The PDK used here is IHP SG13G2 with a modified .lib file: the timing, capacitance and power values were changed, while the .lef, .gds and wire RC files are unchanged. All results below are for the modified .lib, and differ from what the original PDK gives.

$ cat src/rtl/scratch_pad_arbiter_pkg.sv
// Shared constants and helpers for the scratch_pad lane arbiter: field widths,
// request packing offsets and the read/write opcode encoding.
package scratch_pad_arbiter_pkg;

  localparam int unsigned DEF_CLIENTS    = 4;
  localparam int unsigned DEF_WIDTH      = 64;
  localparam int unsigned DEF_ADDR_WIDTH = 12;
  localparam int unsigned DEF_TAG_DEPTH  = 32;

  typedef enum logic {
    OP_READ  = 1'b0,
    OP_WRITE = 1'b1
  } op_e;

  // Client ID width; a two-client build still needs one bit.
  function automatic int unsigned id_bits(input int unsigned n);
    return (n <= 2) ? 1 : $clog2(n);
  endfunction

  // One extra bit so a full and an empty tag FIFO can be told apart.
  function automatic int unsigned cnt_bits(input int unsigned depth);
    return $clog2(depth) + 1;
  endfunction

  // Bit offset of client idx inside a packed per-client bus of field width w.
  function automatic int unsigned field_lsb(input int unsigned idx, input int unsigned w);
    return idx * w;
  endfunction

endpackage

$ cat src/rtl/client_tag_fifo.sv
// Synchronous FIFO of client IDs, one entry per outstanding read. The head is
// visible combinationally so returning data can be steered in the same cycle.
module client_tag_fifo
  import scratch_pad_arbiter_pkg::*;
#(
  parameter int unsigned DATA_BITS = 2,
  parameter int unsigned DEPTH     = 32,
  parameter int unsigned PTR_BITS  = cnt_bits(DEPTH)
) (
  input  logic                 clk,
  input  logic                 rst,
  input  logic                 push,
  input  logic [DATA_BITS-1:0] push_data,
  input  logic                 pop,
  output logic [DATA_BITS-1:0] head,
  output logic                 empty,
  output logic                 full
);

  localparam int unsigned IDX_BITS = PTR_BITS - 1;

  logic [DATA_BITS-1:0] mem [DEPTH];
  logic [PTR_BITS-1:0]  wr_ptr_reg;
  logic [PTR_BITS-1:0]  rd_ptr_reg;

  assign empty = (wr_ptr_reg == rd_ptr_reg);
  assign full  = (wr_ptr_reg[PTR_BITS-1] != rd_ptr_reg[PTR_BITS-1]) &&
                 (wr_ptr_reg[IDX_BITS-1:0] == rd_ptr_reg[IDX_BITS-1:0]);
  assign head  = mem[rd_ptr_reg[IDX_BITS-1:0]];

  always_ff @(posedge clk) begin
    if (push && !full) begin
      mem[wr_ptr_reg[IDX_BITS-1:0]] <= push_data;
    end
  end

  always_ff @(posedge clk) begin
    if (!rst) begin
      wr_ptr_reg <= '0;
      rd_ptr_reg <= '0;
    end else begin
      if (push && !full) begin
        wr_ptr_reg <= wr_ptr_reg + 1'b1;
      end
      if (pop && !empty) begin
        rd_ptr_reg <= rd_ptr_reg + 1'b1;
      end
    end
  end

endmodule

$ cat src/rtl/scratch_pad_arbiter.sv
// Round-robin arbiter sharing one scratch_pad lane between several clients;
// read data returns in order and is steered by a FIFO of issuing client IDs.
module scratch_pad_arbiter
  import scratch_pad_arbiter_pkg::*;
#(
  parameter int unsigned CLIENTS     = DEF_CLIENTS,
  parameter int unsigned WIDTH       = DEF_WIDTH,
  parameter int unsigned ADDR_WIDTH  = DEF_ADDR_WIDTH,
  parameter int unsigned TAG_DEPTH   = DEF_TAG_DEPTH,
  parameter int unsigned CLIENT_BITS = id_bits(CLIENTS),
  parameter int unsigned CNT_BITS    = cnt_bits(TAG_DEPTH)
) (
  input  logic                          clk,
  input  logic                          rst,
  input  logic [CLIENTS-1:0]            req_valid,
  input  logic [CLIENTS-1:0]            req_wr,
  input  logic [CLIENTS*ADDR_WIDTH-1:0] req_addr,
  input  logic [CLIENTS*WIDTH-1:0]      req_d,
  output logic [CLIENTS-1:0]            req_ready,
  output logic [CLIENTS-1:0]            rsp_valid,
  output logic [WIDTH-1:0]              rsp_q,
  input  logic [CLIENTS-1:0]            rsp_stall,
  output logic                          sp_rd_en,
  output logic                          sp_wr_en,
  output logic [ADDR_WIDTH-1:0]         sp_addr,
  output logic [WIDTH-1:0]              sp_d,
  input  logic                          sp_full,
  input  logic [WIDTH-1:0]              sp_q,
  input  logic                          sp_valid,
  output logic                          sp_stall,
  output logic [CNT_BITS-1:0]           outstanding,
  output logic                          err
);

  localparam logic [CNT_BITS-1:0] TAG_DEPTH_CNT = CNT_BITS'(TAG_DEPTH);

  logic [ADDR_WIDTH-1:0]  addr_arr [CLIENTS];
  logic [WIDTH-1:0]       data_arr [CLIENTS];
  logic [CLIENTS-1:0]     eligible;

  logic [CLIENT_BITS-1:0] ptr_reg;
  logic                   rd_en_reg;
  logic                   wr_en_reg;
  logic [ADDR_WIDTH-1:0]  addr_reg;
  logic [WIDTH-1:0]       data_reg;
  logic [CNT_BITS-1:0]    outstanding_reg;
  logic                   err_reg;

  logic                   grant_found;
  logic [CLIENT_BITS-1:0] grant_idx;
  op_e                    grant_op;
  logic                   read_ok;
  logic                   tag_push;
  logic                   tag_pop;
  logic [CLIENT_BITS-1:0] tag_head;
  logic                   tag_empty;
  logic                   tag_full;

  // Reads are held off on the registered count, so a pop in the same cycle
  // only frees the slot for the following cycle's arbitration.
  assign read_ok = (outstanding_reg < TAG_DEPTH_CNT) && !tag_full;

  generate
    for (genvar gi = 0; gi < CLIENTS; gi++) begin : g_client
      assign addr_arr[gi]  = req_addr[field_lsb(gi, ADDR_WIDTH) +: ADDR_WIDTH];
      assign data_arr[gi]  = req_d[field_lsb(gi, WIDTH) +: WIDTH];
      assign eligible[gi]  = rst && req_valid[gi] && !sp_full && (req_wr[gi] || read_ok);
      assign req_ready[gi] = grant_found && (grant_idx == CLIENT_BITS'(gi));
      assign rsp_valid[gi] = sp_valid && !tag_empty && (tag_head == CLIENT_BITS'(gi));
    end
  endgenerate

  always_comb begin
    logic [CLIENT_BITS-1:0] cand;
    cand        = '0;
    grant_found = 1'b0;
    grant_idx   = '0;
    for (int i = 0; i < int'(CLIENTS); i++) begin
      cand = ptr_reg + CLIENT_BITS'(i);
      if (!grant_found && eligible[cand]) begin
        grant_found = 1'b1;
        grant_idx   = cand;
      end
    end
  end

  assign grant_op = op_e'(req_wr[grant_idx]);
  assign tag_push = grant_found && (grant_op == OP_READ);
  assign sp_stall = !tag_empty && rsp_stall[tag_head];
  assign tag_pop  = sp_valid && !tag_empty && !sp_stall;
  assign rsp_q    = sp_q;

  client_tag_fifo #(
    .DATA_BITS (CLIENT_BITS),
    .DEPTH     (TAG_DEPTH),
    .PTR_BITS  (CNT_BITS)
  ) u_tag_fifo (
    .clk       (clk),
    .rst       (rst),
    .push      (tag_push),
    .push_data (grant_idx),
    .pop       (tag_pop),
    .head      (tag_head),
    .empty     (tag_empty),
    .full      (tag_full)
  );

  always_ff @(posedge clk) begin
    if (!rst) begin
      ptr_reg         <= '0;
      rd_en_reg       <= 1'b0;
      wr_en_reg       <= 1'b0;
      addr_reg        <= '0;
      data_reg        <= '0;
      outstanding_reg <= '0;
      err_reg         <= 1'b0;
    end else begin
      rd_en_reg <= grant_found && (grant_op == OP_READ);
      wr_en_reg <= grant_found && (grant_op == OP_WRITE);
      if (grant_found) begin
        ptr_reg  <= grant_idx + 1'b1;
        addr_reg <= addr_arr[grant_idx];
        data_reg <= data_arr[grant_idx];
      end
      if (tag_push && !tag_pop) begin
        outstanding_reg <= outstanding_reg + 1'b1;
      end else if (tag_pop && !tag_push) begin
        outstanding_reg <= outstanding_reg - 1'b1;
      end
      if (sp_valid && tag_empty) begin
        err_reg <= 1'b1;
      end
    end
  end

  assign sp_rd_en    = rd_en_reg;
  assign sp_wr_en    = wr_en_reg;
  assign sp_addr     = addr_reg;
  assign sp_d        = data_reg;
  assign outstanding = outstanding_reg;
  assign err         = err_reg;

endmodule

$ cat config.mk
export PLATFORM = ihp-sg13g2
export DESIGN_NAME = scratch_pad_arbiter
export DESIGN_NICKNAME = d
export VERILOG_FILES = /design/src/rtl/scratch_pad_arbiter_pkg.sv /design/src/rtl/client_tag_fifo.sv /design/src/rtl/scratch_pad_arbiter.sv
export SDC_FILE = /design/constraint.sdc
export NUM_CORES = 1
export LEC_CHECK = 0
export ABC_AREA = 0
export CAP_MARGIN = 5
export CORE_ASPECT_RATIO = 0.9
export CORE_MARGIN = 22
export CORE_UTILIZATION = 57
export CTS_CLUSTER_SIZE = 6
export DETAILED_ROUTE_END_ITERATION = 8
export DONT_BUFFER_PORTS = 1
export GPL_TIMING_DRIVEN = 0
export LIB_FILES = /design/modified/sg13g2_stdcell_typ_1p20V_25C.lib
export PLACE_DENSITY = 0.78
export SLEW_MARGIN = 15
export SYNTH_ARGS = -nofsm -noshare
export SYNTH_HDL_FRONTEND = slang
export SYNTH_SLANG_ARGS = --single-unit
$ cat constraint.sdc
create_clock -name clk -period 3.29 [get_ports clk]
set_clock_uncertainty 0.15 [all_clocks]
set_input_delay 0.1645 -clock clk [delete_from_list [all_inputs] [get_ports clk]]
set_output_delay 0.1645 -clock clk [all_outputs]
set_load 0.01 [all_outputs]
$ cat ihp-sg13g2_excerpts/config.mk
# From ihp-sg13g2/config.mk (excerpt)
# A value set with ?= is a default, which the design's own settings replace.
export DONT_USE_CELLS += \
sg13g2_lgcp_1 \
sg13g2_sighold \
sg13g2_slgcp_1 \
sg13g2_dfrbp_2
export IO_PLACER_V ?= Metal2
export IO_PLACER_H ?= Metal3
export CORE_MARGIN ?= 17.5
export PLACE_DENSITY ?= 0.65
export MIN_ROUTING_LAYER    ?= Metal2
export MAX_ROUTING_LAYER    ?= Metal5
$ cat ihp-sg13g2_excerpts/tech.lef
# From ihp-sg13g2/lef/sg13g2_tech.lef (excerpt)
LAYER Metal2
  TYPE ROUTING ;
  DIRECTION VERTICAL ;
  PITCH 0.48 ;
  WIDTH 0.20 ;
END Metal2
LAYER Metal3
  TYPE ROUTING ;
  DIRECTION HORIZONTAL ;
  PITCH 0.42 ;
  WIDTH 0.20 ;
END Metal3
LAYER Metal4
  TYPE ROUTING ;
  DIRECTION VERTICAL ;
  PITCH 0.48 ;
  WIDTH 0.20 ;
END Metal4
LAYER Metal5
  TYPE ROUTING ;
  DIRECTION HORIZONTAL ;
  PITCH 0.42 ;
  WIDTH 0.20 ;
END Metal5
# From ihp-sg13g2/lef/sg13g2_stdcell.lef (excerpt)
SITE CoreSite
  CLASS CORE ;
  SIZE 0.48 BY 3.78 ;
END CoreSite
$ cat ihp-sg13g2_excerpts/setRC.tcl
# From ihp-sg13g2/setRC.tcl (excerpt)
# kohm/um and pF/um, for estimates until the routed wires are extracted.
set_layer_rc -layer Metal2 -resistance 2.53519E-03 -capacitance 1.69121E-04
set_layer_rc -layer Metal3 -resistance 1.54329E-03 -capacitance 1.82832E-04
set_layer_rc -layer Metal4 -resistance 6.31424E-04 -capacitance 1.66454E-04
set_layer_rc -layer Metal5 -resistance 6.84051E-04 -capacitance 8.57431E-05
set_wire_rc -signal -resistance 2.07259E-03 -capacitance 1.73072E-04
set_wire_rc -clock -resistance 2.48603E-03 -capacitance 1.44812E-04
$ cat ihp-sg13g2_excerpts/modified/cells.lib
/* Modified .lib (not the original IHP SG13G2 values) */
/* An excerpt, not the whole library; the values are the modified ones that the flow read. It holds,
   for a selection of cell families, the type with the most instances after synthesis of the first
   run. It also covers part of the worst setup path after synthesis of the first run. Delay tables
   are given for some arcs of that path, cut to the rows and columns near its slews and loads. Where
   several tables fit an arc's edges, the slowest sets its delay; tables that set no delay on this
   path are left out. Further tables are examples, with their first few index points only. Other
   cells, attributes and tables are omitted. */
/* /design/modified/sg13g2_stdcell_typ_1p20V_25C.lib (modified) */
library (sg13g2_stdcell_typ_1p20V_25C) {
  delay_model : table_lookup;
  capacitive_load_unit (1,pf);
  leakage_power_unit : "1pW";
  time_unit : "1ns";
  voltage_unit : "1V";
  nom_voltage : 1.2;
  power_lut_template (POWER_7x7ds1) {
    variable_1 : input_transition_time;
    variable_2 : total_output_net_capacitance;
  }
  lu_table_template (TIMING_DELAY_7x7ds1) {
    variable_1 : input_net_transition;
    variable_2 : total_output_net_capacitance;
  }
  power_lut_template (passive_POWER_7x1ds1) {
    variable_1 : input_transition_time;
  }
  cell (sg13g2_a21oi_1) {
    area : 9.072;
    cell_leakage_power : 156.833;
    pin (Y) {
      direction : "output";
      function : "!((A1*A2)+B1)";
      max_capacitance : 0.3;
      timing () {
        related_pin : "A1";
        timing_sense : negative_unate;
        timing_type : combinational;
        cell_rise (TIMING_DELAY_7x7ds1) {
          index_1 ("0.0186, 0.0966");
          index_2 ("0.001, 0.0234");
          values ( \
            "0.0680198, 0.259119", \
            "0.105339, 0.306185" \
          );
        }
      }
    }
    pin (A1) {
      direction : "input";
      capacitance : 0.00313448;
      rise_capacitance : 0.00310536;
      fall_capacitance : 0.0031636;
    }
    pin (A2) {
      direction : "input";
      capacitance : 0.00317147;
      rise_capacitance : 0.00321965;
      fall_capacitance : 0.00312329;
    }
    pin (B1) {
      direction : "input";
      capacitance : 0.00299342;
      rise_capacitance : 0.00306675;
      fall_capacitance : 0.0029201;
    }
  }
  cell (sg13g2_and2_1) {
    area : 9.072;
    cell_leakage_power : 288.981;
    pin (X) {
      direction : "output";
      function : "(A*B)";
      max_capacitance : 0.3;
    }
    pin (A) {
      direction : "input";
      capacitance : 0.0020849;
      rise_capacitance : 0.00208638;
      fall_capacitance : 0.00208341;
    }
    pin (B) {
      direction : "input";
      capacitance : 0.00207962;
      rise_capacitance : 0.00212339;
      fall_capacitance : 0.00203585;
    }
  }
  cell (sg13g2_and4_1) {
    area : 14.5152;
    pin (X) {
      direction : "output";
      function : "(A*B*C*D)";
      max_capacitance : 0.3;
      timing () {
        related_pin : "D";
        timing_sense : positive_unate;
        timing_type : combinational;
        cell_rise (TIMING_DELAY_7x7ds1) {
          index_1 ("0.0186, 0.0966, 0.174");
          index_2 ("0.001, 0.0234, 0.039");
          values ( \
            "0.196933, 0.313746, 0.377939", \
            "0.236343, 0.353696, 0.41771", \
            "0.265287, 0.384115, 0.448114" \
          );
        }
      }
    }
    pin (A) {
      direction : "input";
      capacitance : 0.00194321;
      rise_capacitance : 0.00193225;
      fall_capacitance : 0.00195417;
    }
    pin (B) {
      direction : "input";
      capacitance : 0.00204655;
      rise_capacitance : 0.00207481;
      fall_capacitance : 0.00201827;
    }
    pin (C) {
      direction : "input";
      capacitance : 0.00204278;
      rise_capacitance : 0.00207868;
      fall_capacitance : 0.00200688;
    }
    pin (D) {
      direction : "input";
      capacitance : 0.0020493;
      rise_capacitance : 0.00209294;
      fall_capacitance : 0.00200565;
    }
  }
  cell (sg13g2_buf_1) {
    area : 7.2576;
    cell_leakage_power : 166.579;
    pin (X) {
      direction : "output";
      function : "A";
      max_capacitance : 0.3;
    }
    pin (A) {
      direction : "input";
      capacitance : 0.00230866;
      rise_capacitance : 0.00233858;
      fall_capacitance : 0.00227873;
    }
  }
  cell (sg13g2_buf_4) {
    area : 14.5152;
    pin (X) {
      direction : "output";
      function : "A";
      max_capacitance : 1.2;
      timing () {
        related_pin : "A";
        timing_sense : positive_unate;
        timing_type : combinational;
        cell_rise (TIMING_DELAY_7x7ds1) {
          index_1 ("0.0186, 0.0966, 0.174");
          index_2 ("0.001, 0.0936");
          values ( \
            "0.115506, 0.238749", \
            "0.183476, 0.308647", \
            "0.231572, 0.360774" \
          );
        }
      }
    }
    pin (A) {
      direction : "input";
      capacitance : 0.00377619;
      rise_capacitance : 0.00393638;
      fall_capacitance : 0.00361601;
    }
  }
  cell (sg13g2_dfrbpq_1) {
    area : 48.9888;
    cell_leakage_power : 1363.08;
    pin (Q) {
      direction : "output";
      function : "IQ";
      max_capacitance : 0.3;
      timing () {
        related_pin : "CLK";
        timing_sense : non_unate;
        timing_type : rising_edge;
        cell_rise (TIMING_DELAY_7x7ds1) {
          index_1 ("0.0186, 0.0966, 0.174");
          index_2 ("0.001, 0.0234, 0.039");
          values ( \
            "0.200079, 0.283592, 0.339036", \
            "0.24817, 0.332419, 0.388012", \
            "0.281027, 0.36512, 0.420699" \
          );
        }
      }
    }
    pin (CLK) {
      direction : "input";
      capacitance : 0.00326822;
      rise_capacitance : 0.00350383;
      fall_capacitance : 0.00299334;
      internal_power () {
        rise_power (passive_POWER_7x1ds1) {
          index_1 ("0.0186, 0.0966");
          values ( \
            "0.0082851, 0.00799537" \
          );
        }
      }
    }
    pin (D) {
      direction : "input";
      capacitance : 0.00167515;
      rise_capacitance : 0.00166325;
      fall_capacitance : 0.00168707;
    }
    pin (RESET_B) {
      direction : "input";
      capacitance : 0.00600226;
      rise_capacitance : 0.00601398;
      fall_capacitance : 0.00599249;
    }
    ff (IQ,IQN) {
      clear : "RESET_B'";
      clocked_on : "CLK";
      next_state : "D";
    }
  }
  cell (sg13g2_inv_1) {
    area : 5.4432;
    cell_leakage_power : 124.746;
    pin (Y) {
      direction : "output";
      function : "!(A)";
      max_capacitance : 0.3;
      timing () {
        related_pin : "A";
        timing_sense : negative_unate;
        timing_type : combinational;
        cell_rise (TIMING_DELAY_7x7ds1) {
          index_1 ("0.0186, 0.0966");
          index_2 ("0.001, 0.0234, 0.039");
          values ( \
            "0.0357826, 0.147721, 0.222958", \
            "0.0693101, 0.221639, 0.299875" \
          );
        }
      }
    }
    pin (A) {
      direction : "input";
      capacitance : 0.0028101;
      rise_capacitance : 0.00286082;
      fall_capacitance : 0.0027594;
    }
  }
  cell (sg13g2_mux4_1) {
    area : 38.1024;
    cell_leakage_power : 688.163;
    pin (X) {
      direction : "output";
      function : "(A0*(!S0*!S1))+(A1*(S0*!S1))+(A2*(!S0*S1))+(A3*(S0*S1))";
      max_capacitance : 0.3;
      timing () {
        related_pin : "S1";
        timing_sense : negative_unate;
        timing_type : combinational;
        when : "(A0 * !A2 * !S0)";
        cell_fall (TIMING_DELAY_7x7ds1) {
          index_1 ("0.0186, 0.0966, 0.174");
          index_2 ("0.001, 0.0234");
          values ( \
            "0.176415, 0.307869", \
            "0.232486, 0.361879", \
            "0.268097, 0.396726" \
          );
        }
      }
      internal_power () {
        related_pin : "S1";
        rise_power (POWER_7x7ds1) {
          index_1 ("0.0186, 0.0966, 0.174");
          index_2 ("0.001, 0.0234");
          values ( \
            "0.00951868, 0.00990166", \
            "0.00989423, 0.0103581", \
            "0.0102423, 0.0105932" \
          );
        }
      }
    }
    pin (A0) {
      direction : "input";
      capacitance : 0.00311629;
      rise_capacitance : 0.00316499;
      fall_capacitance : 0.00306759;
    }
    pin (A1) {
      direction : "input";
      capacitance : 0.00309091;
      rise_capacitance : 0.00313662;
      fall_capacitance : 0.00304521;
    }
    pin (A2) {
      direction : "input";
      capacitance : 0.00311478;
      rise_capacitance : 0.00316154;
      fall_capacitance : 0.00306802;
    }
    pin (A3) {
      direction : "input";
      capacitance : 0.00318395;
      rise_capacitance : 0.0032294;
      fall_capacitance : 0.00313849;
    }
    pin (S0) {
      direction : "input";
      capacitance : 0.00923863;
      rise_capacitance : 0.0110103;
      fall_capacitance : 0.00746693;
    }
    pin (S1) {
      direction : "input";
      capacitance : 0.00562022;
      rise_capacitance : 0.0056821;
      fall_capacitance : 0.00555834;
    }
  }
  cell (sg13g2_nand2_1) {
    area : 7.2576;
    cell_leakage_power : 230.738;
    pin (Y) {
      direction : "output";
      function : "!(A*B)";
      max_capacitance : 0.3;
      internal_power () {
        related_pin : "B";
        rise_power (POWER_7x7ds1) {
          index_1 ("0.0186, 0.0966");
          index_2 ("0.001, 0.0234");
          values ( \
            "0.00149616, 0.00160932", \
            "0.00137915, 0.00150491" \
          );
        }
      }
    }
    pin (A) {
      direction : "input";
      capacitance : 0.00294365;
      rise_capacitance : 0.00298619;
      fall_capacitance : 0.0029011;
    }
    pin (B) {
      direction : "input";
      capacitance : 0.00303768;
      rise_capacitance : 0.00315795;
      fall_capacitance : 0.0029174;
    }
  }
  cell (sg13g2_nand3_1) {
    area : 9.072;
    pin (Y) {
      direction : "output";
      function : "!(A*B*C)";
      max_capacitance : 0.3;
      timing () {
        related_pin : "C";
        timing_sense : negative_unate;
        timing_type : combinational;
        cell_fall (TIMING_DELAY_7x7ds1) {
          index_1 ("0.0186, 0.0966, 0.174, 0.3294");
          index_2 ("0.001, 0.0234");
          values ( \
            "0.0725819, 0.244492", \
            "0.105274, 0.284179", \
            "0.126859, 0.317732", \
            "0.156526, 0.375195" \
          );
        }
      }
    }
    pin (A) {
      direction : "input";
      capacitance : 0.00293737;
      rise_capacitance : 0.00297405;
      fall_capacitance : 0.00290068;
    }
    pin (B) {
      direction : "input";
      capacitance : 0.00306968;
      rise_capacitance : 0.00317721;
      fall_capacitance : 0.00296215;
    }
    pin (C) {
      direction : "input";
      capacitance : 0.00303875;
      rise_capacitance : 0.00316226;
      fall_capacitance : 0.00291525;
    }
  }
  cell (sg13g2_nor2_1) {
    area : 7.2576;
    cell_leakage_power : 200.675;
    pin (Y) {
      direction : "output";
      function : "!(A+B)";
      max_capacitance : 0.3;
    }
    pin (A) {
      direction : "input";
      capacitance : 0.00243254;
      rise_capacitance : 0.00240974;
      fall_capacitance : 0.00245534;
    }
    pin (B) {
      direction : "input";
      capacitance : 0.00233525;
      rise_capacitance : 0.00239422;
      fall_capacitance : 0.00227627;
    }
  }
  cell (sg13g2_nor4_1) {
    area : 10.8864;
    pin (Y) {
      direction : "output";
      function : "!(A+B+C+D)";
      max_capacitance : 0.3;
      timing () {
        related_pin : "A";
        timing_sense : negative_unate;
        timing_type : combinational;
        cell_rise (TIMING_DELAY_7x7ds1) {
          index_1 ("0.0186, 0.0966");
          index_2 ("0.001, 0.0234, 0.039");
          values ( \
            "0.144838, 0.478252, 0.707462", \
            "0.176451, 0.510841, 0.740631" \
          );
        }
      }
    }
    pin (A) {
      direction : "input";
      capacitance : 0.0023894;
      rise_capacitance : 0.00236192;
      fall_capacitance : 0.00241687;
    }
    pin (B) {
      direction : "input";
      capacitance : 0.0024024;
      rise_capacitance : 0.0023951;
      fall_capacitance : 0.0024097;
    }
    pin (C) {
      direction : "input";
      capacitance : 0.00237786;
      rise_capacitance : 0.00238894;
      fall_capacitance : 0.00236678;
    }
    pin (D) {
      direction : "input";
      capacitance : 0.00226607;
      rise_capacitance : 0.00233957;
      fall_capacitance : 0.00219258;
    }
  }
  cell (sg13g2_o21ai_1) {
    area : 9.072;
    cell_leakage_power : 236.817;
    pin (Y) {
      direction : "output";
      function : "!((A1+A2)*B1)";
      max_capacitance : 0.3;
      timing () {
        related_pin : "A1";
        timing_sense : negative_unate;
        timing_type : combinational;
        cell_rise (TIMING_DELAY_7x7ds1) {
          index_1 ("0.0186, 0.0966, 0.174");
          index_2 ("0.001, 0.0234");
          values ( \
            "0.0795414, 0.266116", \
            "0.113464, 0.304678", \
            "0.135522, 0.33768" \
          );
        }
      }
    }
    pin (A1) {
      direction : "input";
      capacitance : 0.00296696;
      rise_capacitance : 0.00304848;
      fall_capacitance : 0.00288545;
    }
    pin (A2) {
      direction : "input";
      capacitance : 0.00293973;
      rise_capacitance : 0.00310424;
      fall_capacitance : 0.00277522;
    }
    pin (B1) {
      direction : "input";
      capacitance : 0.00282447;
      rise_capacitance : 0.00290367;
      fall_capacitance : 0.00274528;
    }
  }
  cell (sg13g2_or4_1) {
    area : 14.5152;
    cell_leakage_power : 296.621;
    pin (X) {
      direction : "output";
      function : "(A+B+C+D)";
      max_capacitance : 0.3;
      timing () {
        related_pin : "A";
        timing_sense : positive_unate;
        timing_type : combinational;
        cell_rise (TIMING_DELAY_7x7ds1) {
          index_1 ("0.0186, 0.0966, 0.174");
          index_2 ("0.001, 0.0234");
          values ( \
            "0.0871395, 0.176976", \
            "0.142713, 0.232352", \
            "0.181115, 0.272347" \
          );
        }
      }
    }
    pin (A) {
      direction : "input";
      capacitance : 0.00243258;
      rise_capacitance : 0.00244496;
      fall_capacitance : 0.0024202;
    }
    pin (B) {
      direction : "input";
      capacitance : 0.00234732;
      rise_capacitance : 0.00238032;
      fall_capacitance : 0.00231434;
    }
    pin (C) {
      direction : "input";
      capacitance : 0.00231653;
      rise_capacitance : 0.00236445;
      fall_capacitance : 0.00226861;
    }
    pin (D) {
      direction : "input";
      capacitance : 0.00223935;
      rise_capacitance : 0.00233738;
      fall_capacitance : 0.00214133;
    }
  }
  cell (sg13g2_tiehi) {
    area : 7.2576;
    cell_leakage_power : 96.3897;
    pin (L_HI) {
      direction : "output";
      function : "1";
    }
  }
  cell (sg13g2_xnor2_1) {
    area : 14.5152;
    cell_leakage_power : 331.104;
    pin (Y) {
      direction : "output";
      function : "!(A^B)";
      max_capacitance : 0.3;
    }
    pin (A) {
      direction : "input";
      capacitance : 0.00646506;
      rise_capacitance : 0.00650323;
      fall_capacitance : 0.00642689;
    }
    pin (B) {
      direction : "input";
      capacitance : 0.00585156;
      rise_capacitance : 0.00587605;
      fall_capacitance : 0.00582706;
    }
  }
  cell (sg13g2_xor2_1) {
    area : 14.5152;
    pin (X) {
      direction : "output";
      function : "(A^B)";
      max_capacitance : 0.3;
      timing () {
        related_pin : "B";
        timing_sense : positive_unate;
        timing_type : combinational;
        when : "!A";
        cell_fall (TIMING_DELAY_7x7ds1) {
          index_1 ("0.0966, 0.174, 0.3294");
          index_2 ("0.001, 0.0234");
          values ( \
            "0.188459, 0.293217", \
            "0.224167, 0.331561", \
            "0.274793, 0.387428" \
          );
        }
      }
    }
    pin (A) {
      direction : "input";
      capacitance : 0.00660706;
      rise_capacitance : 0.0066857;
      fall_capacitance : 0.00652841;
    }
    pin (B) {
      direction : "input";
      capacitance : 0.00590595;
      rise_capacitance : 0.00599929;
      fall_capacitance : 0.00581262;
    }
  }
}
(results with the modified .lib)
-- Word-level counts from Yosys, hierarchy flattened
Memories as Yosys holds them, arrays and structs flattened. A register that Yosys moved wholly into a read port is not among the register bits.
Index checks and enable logic that the tools add are counted.
- bitwise logic cells: 2
- $lt $le $gt $ge: 8
- $add $sub $neg: 8
- equal/unequal tests: 9
- reduce and logical (&&, ||, !) cells: 51
- mux-type cells: 32
- operators with widths (cell ; number):
    binary-select mux 64 bit (select 2 bit) ; 1
    2-to-1 mux 64 bit ; 2
    logical AND 1 bit ; 35
    binary-select mux 12 bit (select 2 bit) ; 1
    2-to-1 mux 12 bit ; 2
    adder 6 x 1 -> 6 bit, second input constant ; 3
    less-than comparator 2 x 3 -> 1 bit, second input constant ; 6
    binary-select mux 1 bit (select 2 bit) ; 6
    2-to-1 mux 1 bit ; 12
    2-to-1 mux 6 bit ; 2
    2-to-1 mux 5 bit ; 2
    zero test 1 bit ; 9
    equality test 2 bit, second input constant ; 4
    2-to-1 mux 2 bit ; 4
    equality test 6 bit ; 1
    less-than comparator 6 bit, second input constant ; 1
    subtractor 6 x 1 -> 6 bit, second input constant ; 1
    equality test 5 bit ; 1
    adder 2 x 1 -> 2 bit, second input constant ; 2
    adder 2 bit, second input constant ; 2
    equality test 2 x 1 -> 1 bit, second input constant ; 2
    zero test 2 bit ; 2
    logical OR 1 bit ; 4
    greater-or-equal comparator 3 bit, second input constant ; 1
    other kinds (4) ; 4
- memories: 1
- RAM bits: 64
- bits in registers: 99
- word-level logic and storage cells: 120
- input bits: 384
- output and inout bits: 158
- memory list (memory ; words ; bits a word ; rd ports ; clocked after memory_dff ; write ports ; RTL line ; source):
    u_tag_fifo.mem ; 32 ; 2 ; 1 ; 1 ; 1 ; client_tag_fifo.sv:22 ; logic [DATA_BITS-1:0] mem [DEPTH];

-- Longest topological paths before layout
Gate-level depths: netlist of the first run.
- depth in word-level cells: 26
- gate-level depth with buffers: 14
- gate-level depth less buffers: 10

-- By module
A second synthesis of the first run with hierarchy kept.
- cell total of the unflattened synthesis: 1103
- area total of the unflattened synthesis: 18942.0 µm²
- modules (own cells, without submodules) (module ; cells each ; sequential area each (µm²) ; area each (µm²) ; times used):
    scratch_pad_arbiter ; 715 ; 4262.0 ; 10962.5 ; 1
    client_tag_fifo ; 388 ; 3968.1 ; 7979.4 ; 1

-- Worst setup path before layout of the first run
OpenSTA, ideal clock, no wires.
- path kind: reg2reg
- start: reg with a tool-made name
- end: reg u_tag_fifo.rd_ptr_reg[5]
- path slack: -195 ps
- arrival: 3171 ps
- library setup time: 164 ps
- cell stages (with the launch flop): 15
- path buffers: 4
- data required time: 2976 ps
- clock period less this slack: 3485 ps
- cells stage by stage: dfrbpq_1 buf_4 buf_4 mux4_1 nor2_1 nor4_1 nor4_1 mux4_1 nor2_1 buf_2 and4_1 buf_1 nand3_1 xor2_1 nor2_1
- RTL lines (item ; RTL line ; source):
    end signal: assignment ; client_tag_fifo.sv:46 ; rd_ptr_reg <= rd_ptr_reg + 1'b1;
    end: declaration ; client_tag_fifo.sv:24 ; logic [PTR_BITS-1:0] rd_ptr_reg;

-- Worst setup path after layout of the first run
- start: reg u_tag_fifo.rd_ptr_reg[5]
- end: reg addr_reg[1], in the netlist sp_addr[1]
- word-level cells in the longest chain between the ends: 22
- elaborated cells on any way between the ends: 38
- classes of those cells: eq/ne (1); mux (19); bitwise (1); reduce/logical (17)
- ends and longest elaborated chain (item ; RTL line ; source):
    != test 1 bit * ; client_tag_fifo.sv:27 ; assign full = (wr_ptr_reg[PTR_BITS-1] != rd_ptr_reg[PTR_BITS-1]) &&
    logical AND 1 bit * ; client_tag_fifo.sv:27 ;
    zero test 1 bit * ; scratch_pad_arbiter.sv:61 ; assign read_ok = (outstanding_reg < TAG_DEPTH_CNT) && !tag_full;
    logical AND 1 bit * ; scratch_pad_arbiter.sv:61 ;
    logical OR 1 bit ; scratch_pad_arbiter.sv:67 ; assign eligible[gi] = rst && req_valid[gi] && !sp_full && (req_wr[gi] || read_ok);
    logical AND 1 bit ; scratch_pad_arbiter.sv:67 ;
    binary-select mux 1 bit (select 2 bit) ; scratch_pad_arbiter.sv:80 ; if (!grant_found && eligible[cand]) begin
    2-to-1 mux 1 bit (not written as such) ; scratch_pad_arbiter.sv:80 ;
    [5 not listed] ; -- ;
    logical AND 1 bit ; scratch_pad_arbiter.sv:80 ;
    2-to-1 mux 1 bit ; scratch_pad_arbiter.sv:80 ;
    zero test 1 bit ; scratch_pad_arbiter.sv:80 ;
    logical AND 1 bit ; scratch_pad_arbiter.sv:80 ;
    2-to-1 mux 2 bit ; scratch_pad_arbiter.sv:80 ;
    inverter 2 -> 3 bit (not written as such) ; scratch_pad_arbiter.sv:122 ; addr_reg <= addr_arr[grant_idx];
    binary-select mux 12 bit (select 2 bit) ; scratch_pad_arbiter.sv:122 ;
    2-to-1 mux 12 bit (not written as such) (2 in a row) ; scratch_pad_arbiter.sv:122 ;
    end signal: assignment ; scratch_pad_arbiter.sv:122 ;
    end: declaration ; scratch_pad_arbiter.sv:44 ; logic [ADDR_WIDTH-1:0] addr_reg;
Every way passes the cells marked *; elsewhere a longest branch is shown, timed or not. The select of a mux whose other input is x is not followed.
A chain may end at the register's enable or synchronous reset.

-- Cells and area after synthesis of the first run, for the excerpt's cell types
- cells by type (cell type ; number ; area (µm²)):
    nand2_1 ; 180 ; 1306.4
    dfrbpq_1 ; 168 ; 8230.1
    buf_1 ; 115 ; 834.6
    mux4_1 ; 90 ; 3429.2
    a21oi_1 ; 87 ; 789.3
    nor2_1 ; 39 ; 283.0
    and2_1 ; 16 ; 145.2
    inv_1 ; 12 ; 65.3
    xnor2_1 ; 11 ; 159.7
    nor4_1 ; 11 ; 119.8
    o21ai_1 ; 11 ; 99.8
    xor2_1 ; 8 ; 116.1
    buf_4 ; 6 ; 87.1
    nand3_1 ; 6 ; 54.4
    and4_1 ; 2 ; 29.0
    or4_1 ; 1 ; 14.5
    tiehi ; 1 ; 7.3
    other types (16) ; 170 ; 2534.6
    total ; 934 ; 18305.4

-- Slew, load and delay along the worst setup path after synthesis of the first run
OpenSTA, ideal clock, no wires.
- path kind: reg2reg
- launch clock arrival: 0.0000 ns
- arc by arc (cell type ; timing arc ; transitions ; slew at the input (ns) ; load capacitance (pF) ; arc delay (ns) ; arrival at the output (ns)):
    dfrbpq_1 ; CLK to Q ; rise to rise ; 0.0000 ; 0.0039 ; 0.1995 ; 0.1995
    buf_4 ; A to X ; rise to rise ; 0.0364 ; 0.0810 ; 0.2379 ; 0.4374
    buf_4 ; A to X ; rise to rise ; 0.1552 ; 0.0366 ; 0.2692 ; 0.7067
    mux4_1 ; S1 to X ; rise to fall ; 0.0944 ; 0.0023 ; 0.2383 ; 0.9449
    nor2_1 ; B to Y ; fall to rise ; 0.0603 ; 0.0024 ; 0.0702 ; 1.0151
    nor4_1 ; A to Y ; rise to fall ; 0.0643 ; 0.0024 ; 0.0671 ; 1.0821
    nor4_1 ; A to Y ; fall to rise ; 0.0503 ; 0.0190 ; 0.4260 ; 1.5082
    mux4_1 ; S0 to X ; rise to fall ; 0.4646 ; 0.0043 ; 0.5459 ; 2.0541
    nor2_1 ; B to Y ; fall to rise ; 0.0854 ; 0.0027 ; 0.0825 ; 2.1366
    buf_2 ; A to X ; rise to rise ; 0.0681 ; 0.0308 ; 0.2051 ; 2.3417
    and4_1 ; D to X ; rise to rise ; 0.1204 ; 0.0023 ; 0.2523 ; 2.5940
    buf_1 ; A to X ; rise to rise ; 0.0525 ; 0.0122 ; 0.1582 ; 2.7522
    nand3_1 ; C to Y ; rise to fall ; 0.0979 ; 0.0058 ; 0.1441 ; 2.8964
    xor2_1 ; B to X ; fall to fall ; 0.1089 ; 0.0023 ; 0.2001 ; 3.0965
    nor2_1 ; B to Y ; fall to rise ; 0.0857 ; 0.0017 ; 0.0742 ; 3.1706
- arrival: 3.1706 ns
- data required time: 2.9759 ns
- path slack: -0.1947 ns

(results with the modified .lib)
==> impl_metrics.ini, run 1 <==
[clocking]
tritoncts_clock_tree = done
worst_setup_hold_path_clk_slew_ps = 70
clockRootBuffer = buf_8
htree_levels = 5
clock_sink_count = 168
cts.path.max_buffers = 3
clk_latency_ps = 700
numCtsBuffers = 49

[final_layout]
drive_gt1_share_pct = 21.5
n_antenna_cell = 0
areaGrowthSynthToFinish_pct = 63.7
nFillCells = 343
layout.core_utilization_pct = 95.5
layout.nets = 2000

[worst_setup_path]
timing.critical_path.cells = xnor2_1 -> buf_2 -> nor4_2 -> a21oi_2 -> buf_1 -> nor2b_1 -> a21o_1 -> a21oi_2 -> buf_8 -> buf_1 -> buf_8 -> buf_8 -> buf_8 -> buf_16 -> buf_16 -> buf_16 -> mux4_1 -> nand2_1 -> a21oi_1
setup.worst_path.end_class = flop
cpMaxStageDelayCell = mux4_1
timing.critical_path.fanout_max = 8
startpoint = u_tag_fifo.rd_ptr_reg[5]
critPathBufInv = 10
critical_path.startpoint_type = flop
critical_path.top_delay_family = buffers and inverters
cpMostUsedCell = buf_8
data_required_critical_path_ps = 3590
cp_slowest_stage_delay_ps = 410
worst_ep_arrival_time_ps = 5140
startpoint_to_endpoint_class_of_the_critical_path = reg -> reg
regToRegStartpoint = u_tag_fifo.rd_ptr_reg[5]

[yosys]
synth.cell_area_mm2 = 0.0183
synth.top_cells.by_count = nand2_1, dfrbpq_1, buf_1
synthMostInstantiatedCell = nand2_1
synth.top_cells.by_area = dfrbpq_1, mux4_1, mux2_1
synth-seq-cells = 168
dominantRegCellSynth = dfrbpq_1
yosysTopAreaCellShare_pct = 45.0
synth.largest_area_cell = dfrbpq_1
yosys-mux-area-fraction_pct = 27.0
synth.avg_cell_area_um2 = 19.6
share_of_the_synthesized_netlist_area_taken_by_xor_and_xnor_gates_pct = 1.51
synth.lib_cells_used.distinct = 33
part_of_the_yosys_area_used_for_sequential_elements_pct = 45.0
syn_warnings = 1
combinational_family_with_the_most_area_after_synthesis = multiplexers
complex_gate_fraction_of_the_synthesized_area_pct = 5.72
simple_gate_share_of_the_synthesized_area_pct = 14.3
synthesized_netlist_cell_count = 934

[die]
dieArea_mm2 = 0.0498
pin_count = 542
initial_core_util_pct = 58.3
fp-row-count = 44
taps = 0
die_x_um = 233
design.core.area_mm2 = 0.0314
floorplan.die.height_um = 214

[outcome]
status = finished with violations
violated_checks = fanout limit, setup timing

[sta]
tightestPinTransition_ps = 636
final-max-slew-violation-count = 0
final.setup.worst_slack_ps = -1550
finalHoldViolations = 0
setup_viol = 176
drv_fanout = 1
relSlewSlack_pct = 74.6
grt_setup_unrepaired = yes
fin_crit_sh_pct = 147
fmax_ghz = 0.207
final_critical_path_time_including_i_o_delays_and_setup_ps = 4840

[detailed_routing]
route.final.wire_length_mm = 122
metal3RoutedLength_mm = 48.3
ant_nets = 0
drt_pass1_iterations = 6
detail_route.wirelength.metal2_mm = 41.1
metal4_length_mm = 27.9
detail_route.iter0.violations = 3010
drc = 0
route.detailed.vias_per_inst = 9.07
wire_per_inst_um = 75.3
vias = 14700

[power_and_ir_drop]
power.total_w = 0.00594
power_density_mw_per_mm2 = 198
power.leakage_nw = 928
largest_vdd_supply_drop_v = 0.00694

[run]
max_cap_violations = 0

[grt]
grtUsagemetal2_pct = 54.9
globalRouteOverflowTotal = 0
pin_count_of_the_biggest_net_entering_global_routing = 17
global_route.usage.total_pct = 24.8
grtUsagemetal4_pct = 8.45
groute.layer.metal3.usage_pct = 37.7
grt_antenna_before_repair = 0
first_global_vias = 12400
grt_busiest_layer = Metal2
grt_first_pass_wirelength_mm = 128

[hold_path]
tightest_hold_check_type = in -> out
worst_hold_startpoint = sp_q[52]

[place]
buffer_ports.inserted = 0
finalWeightedCongestion = 0.758
dp.final_hpwl_mm = 45.8
-- area by class of cell --
class	count	area [um^2]	share of cell area, %
Inverter	12	65.3	0.218
Timing Repair Buffer	471	7650	25.5
Multi-Input combinational cell	612	9540	31.9
Tie cell	168	1220	4.07
Buffer	134	1610	5.38
Sequential cell	168	8250	27.5
Clock buffer	57	1620	5.41
-- per-stage QoR --
step                      worst slack [ps]  cell area (um^2)  TNS (ps)  cells  hold slack (ps)
final                                -1550             30000   -199340   1622              300
after floorplan                      -26.0             19600     -26.0   1101              179
after global placement                -672             19600    -61620   1101              208
after CTS                             -633             28400    -64270   1542             -178
after global routing                 -1450             30000   -191660   1622              284
after detailed placement             -1980             20000   -203610   1159              204
-- cells by family after synthesis --
group                     count (synthesis)
AOI/OAI and AO/OA                       110
xor gates and xnor gates                 19
buffers and inverters                   153
DFF                                     168
muxes                                   173
other                                     1
and+or+nand+nor                         310
-- cell usage in the layout (no fill, tap or decap), drive strengths merged, types with 12 or more instances in the layout --
cell type      n
inv           12
nor2          39
mux2          83
nand2b        12
dlygate4sd3  307
a21oi         92
nand2        180
mux4          90
nor4          19
and2          16
tiehi        168
buf          355
nor3          19
dfrbpq       168
-- layer usage --
metal / up-vias / share of wire (%)
Metal4: 573 / 23
Metal3: 2670 / 40
Metal1: 4690 / -
Metal2: 6776 / 34
Metal5: - / 4.0
-- path summary, 6_finish.rpt --
kind	endpoint	slack [ps]	cells past startpoint
worst max register to register	sp_addr[1]	-1550	19
worst min-delay path	rsp_q[52]	300	1
worst min register to register	u_tag_fifo.mem[22][0]	330	1
worst max-delay path	sp_addr[1]	-1550	19
-- where the power goes --
part           internal, W  switching (W)  total, W
Combinational     0.000570       0.000522   0.00109
Sequential         0.00212      0.0000771   0.00219
Clock              0.00168       0.000979   0.00266
-- repair_timing --
action | in CTS | in global routing
pin swaps | 53 | 39
hold endpoints to repair | 86 | 49
setup buffers | 73 | 33
resized for setup | 261 | 109
hold buffers | 258 | 49
setup endpoints to repair | 176 | 176
Power figures use the tool's default switching activity.
==> run 2, diff against run 1 <==
CAP_MARGIN = 0   (was 5)
clock period = 3.9 ns   (was 3.29 ns; I/O delays follow)
(results with the modified .lib)
==> impl_metrics.ini, run 2 (synthesized netlist as in run 1, its figures left out) <==
[final_layout]
layout.core_utilization_pct = 90.7
drive_gt1_share_pct = 14.9
areaGrowthSynthToFinish_pct = 55.4
layout_commonest_cell = dlygate4sd3_1
most_frequent_cells_in_the_layout = dlygate4sd3_1, buf_1, tiehi
nFillCells = 574
layout.nets = 1970

[grt]
grt_busiest_layer = Metal2
pin_count_of_the_biggest_net_entering_global_routing = 17
global_route.usage.total_pct = 21.7
groute.layer.metal3.usage_pct = 31.0
globalRouteOverflowTotal = 0
grtUsagemetal4_pct = 8.26
grtUsagemetal2_pct = 49.9
grt_antenna_before_repair = 3
grt_first_pass_wirelength_mm = 114
first_global_vias = 11600

[hold_path]
tightest_hold_check_type = in -> reg

[worst_setup_path]
timing.critical_path.cells = xnor2_1 -> buf_2 -> buf_1 -> nor4_2 -> buf_1 -> buf_1 -> a221oi_1 -> o21ai_1 -> a21oi_2 -> buf_8 -> buf_16 -> mux4_1 -> buf_8 -> nor4_2 -> buf_8 -> nand2_2 -> mux2_1
critical_path.startpoint_type = flop
critical_path.top_delay_family = buffers and inverters
startpoint_to_endpoint_class_of_the_critical_path = reg -> reg
worst_ep_arrival_time_ps = 5530
data_required_critical_path_ps = 4230
timing.critical_path.fanout_max = 6
cp_slowest_stage_delay_ps = 450
critPathBufInv = 8
cpMaxStageDelayCell = a221oi_1
setup.worst_path.end_class = flop

[clocking]
worst_setup_hold_path_clk_slew_ps = 60
clockRootBuffer = buf_8
clock_sink_count = 168
htree_levels = 5
numCtsBuffers = 49
clk_latency_ps = 730
cts.path.max_buffers = 3
tritoncts_clock_tree = done

[power_and_ir_drop]
largest_vdd_supply_drop_v = 0.00343
power.leakage_nw = 976
power_density_mw_per_mm2 = 175
power.total_w = 0.00497

[outcome]
status = finished with violations
violated_checks = hold timing, fanout limit, setup timing

[detailed_routing]
route.detailed.vias_per_inst = 9.50
drt_pass1_iterations = 8
metal3RoutedLength_mm = 44.8
route.final.wire_length_mm = 123
ant_nets = 0
wire_per_inst_um = 77.2
vias = 15200
detail_route.wirelength.metal2_mm = 40.7
metal4_length_mm = 31.0
detail_route.iter0.violations = 3726
drc = 0

[die]
fp-row-count = 44
pin_count = 542
dieArea_mm2 = 0.0498
design.core.area_mm2 = 0.0314
die_x_um = 233
floorplan.die.height_um = 214
initial_core_util_pct = 58.3
taps = 0

[sta]
final.setup.worst_slack_ps = -1300
grt_setup_unrepaired = yes
drv_fanout = 1
tightestPinTransition_ps = 627
fin_crit_sh_pct = 133
fmax_ghz = 0.192
setup_viol = 174
finalHoldViolations = 2
relSlewSlack_pct = 75.0
final-max-slew-violation-count = 0
final_critical_path_time_including_i_o_delays_and_setup_ps = 5200
timing.hold.ws_ps = -42.7

[run]
max_cap_violations = 0

[place]
dp.final_hpwl_mm = 45.8
buffer_ports.inserted = 0
finalWeightedCongestion = 0.779
## run 2: final cells by class
cell class | count | area [um^2] | share of cell area [%]
diodes | 4 | 21.8 | 0.0765
plain buffers | 134 | 1380 | 4.86
clock buffers | 57 | 1620 | 5.69
inverters | 12 | 65.3 | 0.230
multi-input cells | 612 | 9140 | 32.1
flip-flops and latches | 168 | 8250 | 29.0
tie cells | 168 | 1220 | 4.28
repair buffers | 441 | 6750 | 23.7
## run 2: power breakdown
group          internal (W)  switching (W)
registers           0.00179      0.0000669
clock network       0.00142       0.000851
logic              0.000430       0.000424
## run 2: path summary, 6_finish.rpt
kind                                               start              endpoint  slack, ps  cells after the start
worst max-delay path            u_tag_fifo.rd_ptr_reg[5]  u_tag_fifo.mem[4][0]      -1300                     17
worst max register to register  u_tag_fifo.rd_ptr_reg[5]  u_tag_fifo.mem[4][0]      -1300                     17
worst min-delay path                        req_addr[45]            sp_addr[9]        -40                      3
worst min register to register                  sp_d[32]              sp_d[32]        330                      2
## run 2: through the flow
stage                     worst slack, ps  instance area (um^2)  instances  setup TNS (ps)
after global routing                -1190                 28500       1596         -135880
final                               -1300                 28500       1596         -152820
after detailed placement             -962                 19900       1160          -58230
after global placement               -322                 19500       1101           -2080
after floorplan                       415                 19500       1101               0
after CTS                           0.847                 26400       1494               0
## run 2: worst min-delay path, cell delays in order
cell and delay [ps]:
mux4_1 340, nand2_1 110, a21oi_2 110
## run 2: timing repair
item,in CTS,in global routing
setup buffers,33,49
pin swaps,18,31
endpoints found under the setup margin,149,164
hold buffers,250,52
hold endpoints to repair,84,48
gates resized for setup,83,146
## run 2: layer usage
layer | vias to the layer above | part of all wire, %
Metal5 | - | 5.5
Metal4 | 934 | 25
Metal3 | 2767 | 36
Metal2 | 6812 | 33
Metal1 | 4642 | -
